**config.mk**
```make
export PLATFORM = asap7
export DESIGN_NAME = fsmd_frame_serializer
export DESIGN_NICKNAME = d
export VERILOG_FILES = /design/src/rtl/fsmd_frame_serializer.sv
export SDC_FILE = /design/constraint.sdc
export NUM_CORES = 1
export LEC_CHECK = 0
export BUFFER_PORTS_ARGS = -buffer_cell BUFx2_ASAP7_75t_R
export CAP_MARGIN = 15
export CORE_MARGIN = 1
export CORE_UTILIZATION = 66
export CORNER = TC
export CTS_BUF_LIST = BUFx16f_ASAP7_75t_R
export CTS_CLUSTER_DIAMETER = 15
export DETAILED_ROUTE_END_ITERATION = 16
export PLACE_DENSITY = 0.92
export SLEW_MARGIN = 20
export SYNTH_ARGS = -nofsm -noshare
export SYNTH_HDL_FRONTEND = slang
export SYNTH_SLANG_ARGS = --single-unit
```
**constraint.sdc**
```tcl
# times in ps, capacitances in fF
create_clock -name clk -period 535 [get_ports clk]
set_input_delay 53.5 -clock clk [delete_from_list [all_inputs] [get_ports clk]]
set_output_delay 53.5 -clock clk [all_outputs]
set_load 10 [all_outputs]
```
**src/rtl/fsmd_frame_serializer.sv**
```systemverilog
// Buffers captured words in a small FIFO and sends each one as a serial frame:
// a sync preamble, the data bits MSB-first, then a short idle gap.
module fsmd_frame_serializer #(
   parameter int         DATA_W     = 16,
   parameter int         DEPTH      = 4,
   parameter logic [3:0] PREAMBLE   = 4'b1010,
   parameter int         GAP_CYCLES = 2
) (
   input  logic                   clk,
   input  logic                   reset_n,
   input  logic [DATA_W-1:0]      data_in,
   input  logic                   data_valid,
   output logic                   ser_out,
   output logic                   ser_valid,
   output logic                   busy,
   output logic                   fifo_full,
   output logic                   overflow,
   output logic [$clog2(DEPTH):0] fifo_count
);

   localparam int AW = $clog2(DEPTH);
   localparam int CW = AW + 1;
   localparam int BW = $clog2(DATA_W);
   localparam int GW = $clog2(GAP_CYCLES + 1);

   typedef enum logic [1:0] {
      S_IDLE     = 2'd0,
      S_PREAMBLE = 2'd1,
      S_DATA     = 2'd2,
      S_GAP      = 2'd3
   } state_t;

   state_t              state_q, state_d;
   logic [DATA_W-1:0]   shift_q, shift_d;
   logic [BW-1:0]       bit_cnt_q, bit_cnt_d;
   logic [GW-1:0]       gap_cnt_q, gap_cnt_d;
   logic [AW-1:0]       wr_ptr_q, wr_ptr_d;
   logic [AW-1:0]       rd_ptr_q, rd_ptr_d;
   logic [CW-1:0]       count_q, count_d;
   logic                overflow_q, overflow_d;
   logic                ser_out_q, ser_out_d;
   logic                ser_valid_q, ser_valid_d;
   logic [DATA_W-1:0]   mem_q [DEPTH];
   logic                pop_s;
   logic                push_s;

   // Frame sequencing; the serial outputs are derived from the state being entered
   always_comb begin
      state_d   = state_q;
      shift_d   = shift_q;
      bit_cnt_d = bit_cnt_q;
      gap_cnt_d = gap_cnt_q;
      pop_s     = 1'b0;
      case (state_q)
         S_IDLE: begin
            if (count_q != CW'(0)) begin
               pop_s     = 1'b1;
               shift_d   = mem_q[rd_ptr_q];
               bit_cnt_d = BW'(3);
               state_d   = S_PREAMBLE;
            end else begin
               state_d = S_IDLE;
            end
         end
         S_PREAMBLE: begin
            if (bit_cnt_q == BW'(0)) begin
               bit_cnt_d = BW'(DATA_W - 1);
               state_d   = S_DATA;
            end else begin
               bit_cnt_d = bit_cnt_q - BW'(1);
            end
         end
         S_DATA: begin
            if (bit_cnt_q == BW'(0)) begin
               gap_cnt_d = GW'(GAP_CYCLES - 1);
               state_d   = S_GAP;
            end else begin
               shift_d   = {shift_q[DATA_W-2:0], 1'b0};
               bit_cnt_d = bit_cnt_q - BW'(1);
            end
         end
         S_GAP: begin
            if (gap_cnt_q != GW'(0)) begin
               gap_cnt_d = gap_cnt_q - GW'(1);
            end else if (count_q != CW'(0)) begin
               // Chain straight into the next frame without passing through IDLE
               pop_s     = 1'b1;
               shift_d   = mem_q[rd_ptr_q];
               bit_cnt_d = BW'(3);
               state_d   = S_PREAMBLE;
            end else begin
               state_d = S_IDLE;
            end
         end
         default: begin
            state_d = S_IDLE;
         end
      endcase

      case (state_d)
         S_PREAMBLE: begin
            ser_out_d   = PREAMBLE[bit_cnt_d[1:0]];
            ser_valid_d = 1'b1;
         end
         S_DATA: begin
            ser_out_d   = shift_d[DATA_W-1];
            ser_valid_d = 1'b1;
         end
         default: begin
            ser_out_d   = 1'b0;
            ser_valid_d = 1'b0;
         end
      endcase
   end

   // FIFO bookkeeping; a pop in the same cycle frees the slot a full FIFO needs
   always_comb begin
      push_s     = data_valid && ((count_q != CW'(DEPTH)) || pop_s);
      overflow_d = overflow_q || (data_valid && !push_s);
      if (push_s) begin
         wr_ptr_d = wr_ptr_q + AW'(1);
      end else begin
         wr_ptr_d = wr_ptr_q;
      end
      if (pop_s) begin
         rd_ptr_d = rd_ptr_q + AW'(1);
      end else begin
         rd_ptr_d = rd_ptr_q;
      end
      case ({push_s, pop_s})
         2'b10:   count_d = count_q + CW'(1);
         2'b01:   count_d = count_q - CW'(1);
         default: count_d = count_q;
      endcase
   end

   // State, FIFO storage and registered outputs
   always_ff @(posedge clk or negedge reset_n) begin
      if (!reset_n) begin
         state_q     <= S_IDLE;
         shift_q     <= '0;
         bit_cnt_q   <= '0;
         gap_cnt_q   <= '0;
         wr_ptr_q    <= '0;
         rd_ptr_q    <= '0;
         count_q     <= '0;
         overflow_q  <= 1'b0;
         ser_out_q   <= 1'b0;
         ser_valid_q <= 1'b0;
         for (int i = 0; i < DEPTH; i++) begin
            mem_q[i] <= '0;
         end
      end else begin
         state_q     <= state_d;
         shift_q     <= shift_d;
         bit_cnt_q   <= bit_cnt_d;
         gap_cnt_q   <= gap_cnt_d;
         wr_ptr_q    <= wr_ptr_d;
         rd_ptr_q    <= rd_ptr_d;
         count_q     <= count_d;
         overflow_q  <= overflow_d;
         ser_out_q   <= ser_out_d;
         ser_valid_q <= ser_valid_d;
         if (push_s) begin
            mem_q[wr_ptr_q] <= data_in;
         end
      end
   end

   assign ser_out    = ser_out_q;
   assign ser_valid  = ser_valid_q;
   assign overflow   = overflow_q;
   assign fifo_count = count_q;
   assign fifo_full  = (count_q == CW'(DEPTH));
   assign busy       = (state_q != S_IDLE) || (count_q != CW'(0));

endmodule

```
# ---- Yosys cells after proc, flatten, opt, wreduce, memory -nomap -nowiden
# Index checks and enable logic that the tools add are counted.
# W data, S select, Z words.
dict set report word_totals {
  reg_bits 98
  latch_bits 0
  mem_bits_rw 0
  rom_bits 0
  in_bits 19
  out_inout_bits 8
  elab_cells 91
  n_memories 0
}
dict set report classes {
  add_sub_neg 6
  n_mul 0
  div 0
  order_cmp 4
  n_eq_ne 13
  shift 0
  n_mux 31
  bitwise_logic 2
  n_reduce_logical 19
}
# cell count
set ops {}
lappend ops {{$mux W16} 6}
lappend ops {{$bwmux W64} 1}
lappend ops {{$pmux W16 S3} 1}
lappend ops {{$bmux W16 S2} 1}
lappend ops {{$demux W16 S2} 1}
lappend ops {{$mux W4} 4}
lappend ops {{$pmux W4 S4} 1}
lappend ops {{$mux W2} 5}
lappend ops {{$eq A2 B2 Y1 const B} 4}
lappend ops {{$ne A2 B2 Y1 const B} 4}
lappend ops {{$pmux W2 S4} 1}
lappend ops {{$reduce_bool A2 Y1} 4}
lappend ops {{$eq A2 B1 Y1 const B} 3}
lappend ops {{$ge A3 B3 Y1 const B} 2}
lappend ops {{$not A2 Y3} 2}
lappend ops {{$pmux W3 S2} 1}
lappend ops {{$reduce_and A3 Y1} 2}
lappend ops {{$reduce_bool A3 Y1} 2}
lappend ops {{$mux W1} 5}
lappend ops {{$add A2 B1 Y2 const B} 2}
lappend ops {{$logic_not A4 Y1} 1}
lappend ops {{$pmux W1 S2} 2}
lappend ops {{$pmux W2 S2} 1}
lappend ops {{$sub A4 B1 Y4 const B} 1}
lappend ops {{other kinds (14)} 18}

# ---- Longest topological paths before layout
# Gate-level depths: netlist of run 1.
dict set report depth {
  word_depth 9
  ltp_mapped 9
  mapped_depth_nobuf 5
}

# ---- Worst setup path after synthesis of run 1
# No wires, ideal clock.
dict set report synth_timing {
  path_kind {register to register}
  start {register count_q[1], in the netlist fifo_count[1]}
  end {register mem_q[10] (netlist bit)}
  arrival_ps 295.3
  required_ps 516.3
  slack_ps 220.9
  stages_incl_launch_ff 9
  n_path_buf 3
  period_less_slack_ps 314.1
  cell_sequence {DFFASRHQNx1 -> BUFx6f -> INVx1 -> OR3x2 -> OA211x2 -> BUFx6f -> NAND2x2 -> BUFx6f -> AO21x2}
}
dict set report synth_via {
  elab_chain_cells 6
}
# item line_no
set synth_rtl {}
lappend synth_rtl {{start, declared} 39} ;# logic [CW-1:0] count_q, count_d;
lappend synth_rtl {{start signal, assigned} 160} ;# count_q <= count_d;
lappend synth_rtl {{$reduce_bool A3 Y1} {56, 85}}
lappend synth_rtl {{$mux W1} {56, 85}}
lappend synth_rtl {{$mux W1} 83} ;# if (gap_cnt_q != GW'(0)) begin
lappend synth_rtl {{$pmux W1 S2} 54} ;# case (state_q)
lappend synth_rtl {{$logic_or A1 B1 Y1 *} 118} ;# push_s = data_valid && ((count_q != CW'(DEPTH)) || pop_s);
lappend synth_rtl {{$logic_and A1 B1 Y1 *} 118}
lappend synth_rtl {{end signal, assigned by index} 165} ;# mem_q[wr_ptr_q] <= data_in;
lappend synth_rtl {{end, declared} 43} ;# logic [DATA_W-1:0] mem_q [DEPTH];
# Every way passes the cells marked *; elsewhere a longest branch is shown, timed or not.
# A chain may end at the register's enable or synchronous reset.

# ---- Final worst setup path of run 1
dict set report layout_timing {
  start {register state_q[0]}
  end {register mem_q[49] (netlist bit)}
}
dict set report layout_via {
  elab_chain_cells 4
}
# item line_no
set layout_rtl {}
lappend layout_rtl {{start, declared} 33} ;# state_t state_q, state_d;
lappend layout_rtl {{start signal, assigned} 154} ;# state_q <= state_d;
lappend layout_rtl {{$eq A2 B2 Y1 / $logic_not A2 Y1 (equally long branches)} 54}
lappend layout_rtl {{$pmux W1 S2 *} 54}
lappend layout_rtl {{$logic_or A1 B1 Y1 *} 118}
lappend layout_rtl {{$logic_and A1 B1 Y1 *} 118}
# Marked as above.

==> flow_summary.ini, run 1 <==
[worst_setup_path]
crit_path_max_incr_delay_ps = 98
critical_path_arrival_ps = 442
reg2reg_setup_slack_ps = 121
required_ps = 563
startpoint = state_q[0]$_DFF_PN0_
reg2reg_depth = 5
endpoint_kind = flop
cp_max_fanout = 34
crit_slowest_cell = DFFASRHQNx1
timing.setup.critical_path_class = reg -> reg
r2r_end = mem_q[49]$_DFFE_PN0P_
setup.worst_path.start_class = flop
path_cells = NOR2x1 > AO21x1 > OA211x2 > NAND2x2 > AO21x2
rr_startpoint = state_q[0]$_DFF_PN0_
cp-endpoint = mem_q[49]$_DFFE_PN0P_

[floorplanning]
pin_count = 27
rows = 39
initial_cell_density_of_the_core = 0.6842
die_w_um = 12.86
design.core.area_sq_um = 113.7
die_height_um = 12.86
die_footprint_sq_um = 165.3

[route]
number_of_violations_reported_at_the_end_of_detailed_routing_iteration_0 = 135
drt-pass1-iter-count = 4
detail_routed_net_length_per_standard_cell_um = 2.019
remaining_drc_errors = 0
drt_wl_total_mm = 1.468
drt.antenna.violating_nets = 0
viasPerCell = 7.402
routed-via-count = 5381

[place]
place_hpwl_um = 973.8
io_buffer_count = 26
detailedPlace.worstSlack_ps = 138.6
gp_congestion = 0.5445

[layout]
finalNetCount = 663
drive_gt1_frac = 0.2681
layout_stage_area_growth_over_the_synthesis_result_pct = 10.17
final_core_utilization = 0.7538
antenna_cells = 0

[pwr]
p_total_mw = 1.197
power.ir.vdd_worst_mv = 6.097
leakage_nw = 54.65
pwr_density_cell_nw_per_um2 = 13960

[global_routing]
first_global_vias = 4880
overflow = 0
first_pass_grt_wire_length_mm = 2.370
grt_max_degree = 71
grtUsageTotal = 0.1103

[synth]
yosysUniqueCellTypes = 36
sequential_share_of_the_synthesized_area = 0.4774
syn-instance-count = 546
yosys_register_bits = 98
synthesis.yosys.warnings = 1
avgSynthCellArea_sq_um = 0.1425
synthesis.area_sq_um = 77.81

[clock_tree]
clock_tree_from_tritoncts = built
numClockSinks = 98
cts_resized = 0
cts_inserted_buffers = 9
post-cts-setup-buffers = 0
cts_max_level = 3
clkLatencyLatePin_ps = 50
cts_hold_buf = 0
clock-root-buffer = BUFx16f
clock_slew_at_the_register_clock_pins_of_the_worst_setup_and_hold_paths_ps = 12
ctsLongestPathBuffers = 2

[worst_hold_path]
worst_min_delay_path_class = in -> reg

[sta]
hold_viol_final = 0
grt_setup_unrepaired = false
setup_slack_ps = 121.2
finalCriticalPeriod_ps = 413.8
fmax_mhz = 2417
finalSetupViolations = 0
timing.final.max_slew_violations = 0
period_utilization = 0.7734
setup-tns-final_ps = 0
worst-slew-pin-transition_ps = 212.8
timing.clock.skew_ps = 5.335
max-slew-margin-rel = 0.3351

[run]
maxCapViolCount = 0

[outcome]
run_status = complete, no violations
-- layout make-up --
class,count,area [sq um]
Inverter,99,4.359
Timing Repair Buffer,32,2.493
Multi-Input combinational cell,306,31.89
Tap cell,78,2.274
Fill cell,519,27.99
Clock inverter,7,0.3937
Clock buffer,9,2.887
Sequential cell,98,37.15
Tie cell,98,4.287
-- synthesized netlist by cell type, drive strengths merged --
cell type / count / area [sq um]
INV: 99 / 4.359
DFFASRHQN: 98 / 37.15
AO21: 78 / 7.494
AND3: 68 / 5.949
BUF: 42 / 4.374
NAND2: 40 / 3.732
OA211: 35 / 4.082
OA21: 22 / 2.245
AO221: 15 / 2.187
OR3: 7 / 0.6269
AND2: 6 / 0.5832
XNOR2: 6 / 0.9623
AOI21: 4 / 0.4666
NOR2: 4 / 0.3499
AO22: 3 / 0.4082
AOI211: 3 / 0.5249
OAI21: 3 / 0.3499
AND5: 2 / 0.2333
AO32: 2 / 0.2333
AOI221: 2 / 0.4082
AND4: 1 / 0.1166
AO31: 1 / 0.2333
NAND3: 1 / 0.1604
NOR3: 1 / 0.2916
OR2: 1 / 0.08748
TIEHI: 1 / 0.04374
XOR2: 1 / 0.1604
-- how the worst min path moves through the flow --
stage	start	to	cells after the start
CTS	data_in[5]	mem_q[21]$_DFFE_PN0P_	2
global route	data_in[5]	mem_q[21]$_DFFE_PN0P_	2
finish	data_in[5]	mem_q[21]$_DFFE_PN0P_	2
detailed placement	overflow$_DFF_PN0_	overflow$_DFF_PN0_	1
global placement	overflow$_DFF_PN0_	overflow$_DFF_PN0_	1
floorplan	reset_n	bit_cnt_q[0]$_DFF_PN0_	0
-- through the flow --
step / hold WS, ps / std cells / area [sq um]
5_1_grt: 33.90 / 727 / 85.73
4_1_cts: 34.29 / 727 / 85.73
3_5_place_dp: 57.31 / 711 / 82.45
6_report: 35.05 / 727 / 85.73
2_1_floorplan: 32.34 / 643 / 82.06
3_3_place_gp: 54.93 / 711 / 82.45
-- per-layer routing --
metal  wire length [um]  GRT usage
M7                    0          0
M6                    0          0
M5                   39    0.03019
M4                  195    0.02755
M3                  776     0.2338
M2                  456     0.2486
-- cell families (layout without fill, tap and decap cells) --
group	after synthesis	in the layout	share of synthesized area
AO/OA/AOI/OAI	168	168	0.2395
buffers and inverters	141	147	0.1122
AND/OR/NAND/NOR	131	131	0.1559
flip-flops	98	98	0.4774
XOR/XNOR	7	7	0.01443
other	1	98	0.0005621
-- worst max-delay path, delay by kind of cell (launching register included) --
family / cells / cell delay, ps
AO/OA/AOI/OAI: 3 / 167
flip-flops: 1 / 98
AND/OR/NAND/NOR: 2 / 107
-- report_power, final --
part           total, mW  internal, mW  switching (mW)
Clock              0.202         0.118          0.0838
Sequential         0.440         0.352          0.0883
Combinational      0.555         0.268           0.286
Total               1.20         0.738           0.459
-- cell usage in the layout (no fill, tap or decap), types with 2 or more instances in the layout --
cell type,instances
NAND2x1,36
AOI221x1,2
NAND2x2,4
AO21x1,32
INVx1,99
AO21x2,46
OA21x2,22
AOI211x1,3
XNOR2x2,6
OR3x1,6
AND2x2,5
OAI21x1,3
AO32x1,2
AND5x1,2
BUFx2,25
AOI21x1,4
NOR2x1,4
TIEHIx1,98
AO22x1,2
INVx2,6
AND3x1,68
BUFx16f,9
DFFASRHQNx1,98
AO221x1,15
BUFx3,6
OA211x2,35
-- flip-flops by register name, summed over array words and instances, names as in the netlist --
register    cells
mem_q          64
fifo_count      3
rd_ptr_q        2
ser_valid       1
gap_cnt_q       2
wr_ptr_q        2
ser_out         1
overflow        1
state_q         2
bit_cnt_q       4
shift_q        16
(Power assumes the default switching activity.)
==> run 2, diff against run 1 <==
--- a/config.mk
+++ b/config.mk
@@ -8,12 +8,12 @@
 export BUFFER_PORTS_ARGS = -buffer_cell BUFx2_ASAP7_75t_R
 export CAP_MARGIN = 15
 export CORE_MARGIN = 1
-export CORE_UTILIZATION = 66
+export CORE_UTILIZATION = 62
 export CORNER = TC
 export CTS_BUF_LIST = BUFx16f_ASAP7_75t_R
 export CTS_CLUSTER_DIAMETER = 15
 export DETAILED_ROUTE_END_ITERATION = 16
-export PLACE_DENSITY = 0.92
+export PLACE_DENSITY = 0.87
 export SLEW_MARGIN = 20
 export SYNTH_ARGS = -nofsm -noshare
 export SYNTH_HDL_FRONTEND = slang
==> constraint.sdc (replaced) <==
# times in ps, capacitances in fF
create_clock -name clk -period 390 [get_ports clk]
set_input_delay 39 -clock clk [delete_from_list [all_inputs] [get_ports clk]]
set_output_delay 39 -clock clk [all_outputs]
set_load 10 [all_outputs]
==> run 2 against run 1 <==
Effect of this change:
- critical path depth did not move
- final area is 1.3% higher
- via count decreased by 1.3%
- utilization is 4.8 points lower
- cell count rose by 1.9%
==> flow_summary.ini, run 2 (same netlist as run 1, synthesis figures left out) <==
[pwr]
power.switching_fraction = 0.3801
pwr_density_cell_nw_per_um2 = 19110
seq_power_share = 0.347
switchingPower_mw = 0.6310
p_total_mw = 1.660
clockPowerShare = 0.168
power.ir.vdd_worst_mv = 8.796
cellInternalPower_mw = 1.029
leakage_nw = 56.23
combinationalPowerShare = 0.485

[route]
detail_routed_net_length_per_standard_cell_um = 1.954
viasPerCell = 7.167
drt-pass1-iter-count = 4
routed-via-count = 5311
drt-m2-wl_um = 466
drt_wl_total_mm = 1.448
remaining_drc_errors = 0
total_length_of_routed_m3_wires_um = 785
drt.antenna.violating_nets = 0
detailroute.wirelength.m4_um = 171
number_of_violations_reported_at_the_end_of_detailed_routing_iteration_0 = 156

[clock_tree]
cts_resized = 0
cts_inserted_buffers = 9
clock-root-buffer = BUFx16f
post-cts-setup-buffers = 0
clkLatencyLatePin_ps = 49
ctsLongestPathBuffers = 2
cts_max_level = 3
numClockSinks = 98
cts_hold_buf = 0
clock_tree_from_tritoncts = built
clock_slew_at_the_register_clock_pins_of_the_worst_setup_and_hold_paths_ps = 12

[worst_setup_path]
critical_path_arrival_ps = 371
cp_max_fanout = 25
rr_startpoint = gap_cnt_q[0]$_DFFE_PN0P_
timing.setup.critical_path_class = reg -> reg
endpoint_kind = flop
r2r_end = mem_q[25]$_DFFE_PN0P_
reg2reg_setup_slack_ps = 48
setup.worst_path.start_class = flop
required_ps = 418
reg2reg_depth = 5

[floorplanning]
die_w_um = 13.20
die_height_um = 13.20
rows = 41
die_footprint_sq_um = 174.3
pin_count = 27
initial_cell_density_of_the_core = 0.6319
design.core.area_sq_um = 123.1

[layout]
reg_top3 = mem_q x64, shift_q x16, bit_cnt_q x4
largest_register_ffs = 64
stdcell_count = 741
finalNetCount = 673
layout_stage_area_growth_over_the_synthesis_result_pct = 11.66
final_core_utilization = 0.7055
mostFrequentLayoutCells = 98 x INVx1, 98 x DFFASRHQNx1, 98 x TIEHIx1
top_register = mem_q
antenna_cells = 0
drive_gt1_frac = 0.2807

[place]
io_buffer_count = 26
placed_cells = 725
gp_congestion = 0.5398
place_hpwl_um = 986

[worst_hold_path]
worst_min_delay_path_class = in -> async

[sta]
timing.clock.skew_ps = 4.481
fmax_mhz = 2920
hold_viol_final = 0
finalSetupViolations = 0
max-slew-margin-rel = 0.5366
period_utilization = 0.8781
timing.final.max_slew_violations = 0
grt_setup_unrepaired = false
finalCriticalPeriod_ps = 342.5
setup-tns-final_ps = 0
worst-slew-pin-transition_ps = 148.3

[global_routing]
first_pass_grt_wire_length_mm = 2.368
grt_max_degree = 58
grtUsageTotal = 0.1031
overflow = 0
first_global_vias = 4955

[run]
maxCapViolCount = 0

[outcome]
run_status = complete, no violations
## run 2: cell count changes in the layout (fill, tap and decap cells not counted), sizes merged
cell,before,now
BUF,41,51
## run 2: per-layer routing
metal	vias up	part of all wire	global-route usage
M1	1949	-	-
M2	2947	0.32	0.2327
M3	387	0.54	0.2275
M4	28	0.12	0.02169
M5	0	0.017	0.02062
M6	0	0	0
M7	-	0	0
## run 2: final cells by class
class / count / area (sq um)
fillers: 593 / 36.26
multi-input cells: 306 / 31.89
flip-flops and latches: 98 / 37.15
well taps: 82 / 2.391
tie cells: 98 / 4.287
repair buffers: 42 / 3.485
clock inverters: 7 / 0.4374
inverters: 99 / 4.359
clock buffers: 9 / 2.887
## run 2: critical path, cell delays in order, from the launching register on
cell and delay, ps:
DFFASRHQNx1 74, AND2x2 36, AO21x1 28, OA211x2 64, NAND2x2 66, AO21x2 37
## run 2: how the worst max path moves through the flow
stage,endpoint,from,depth (start not counted)
global route,mem_q[27]$_DFFE_PN0P_,gap_cnt_q[0]$_DFFE_PN0P_,5
CTS,mem_q[25]$_DFFE_PN0P_,gap_cnt_q[0]$_DFFE_PN0P_,5
global placement,mem_q[21]$_DFFE_PN0P_,gap_cnt_q[0]$_DFFE_PN0P_,5
finish,mem_q[25]$_DFFE_PN0P_,gap_cnt_q[0]$_DFFE_PN0P_,5
floorplan,mem_q[10]$_DFFE_PN0P_,fifo_count[1]$_DFFE_PN0P_,8
detailed placement,mem_q[25]$_DFFE_PN0P_,gap_cnt_q[0]$_DFFE_PN0P_,5
## run 2: power groups by stage
stage / Combinational (mW) / Sequential, mW / Clock, mW
detailed placement: 0.797 / 0.580 / 0
floorplan: 0.772 / 0.547 / 0
finish: 0.805 / 0.576 / 0.279
CTS: 0.800 / 0.575 / 0.279
global route: 0.840 / 0.582 / 0.289
global placement: 0.780 / 0.576 / 0
## run 2: stage by stage
stage | worst slack, ps | cell area, sq um | hold slack [ps]
6_report | 47.54 | 86.88 | 7.287
5_1_grt | 50.83 | 86.88 | 10.44
4_1_cts | 60.65 | 86.88 | 10.68
3_5_place_dp | 63.38 | 83.56 | 55.33
3_3_place_gp | 70.51 | 83.56 | 54.90
2_1_floorplan | 75.93 | 82.06 | 17.84
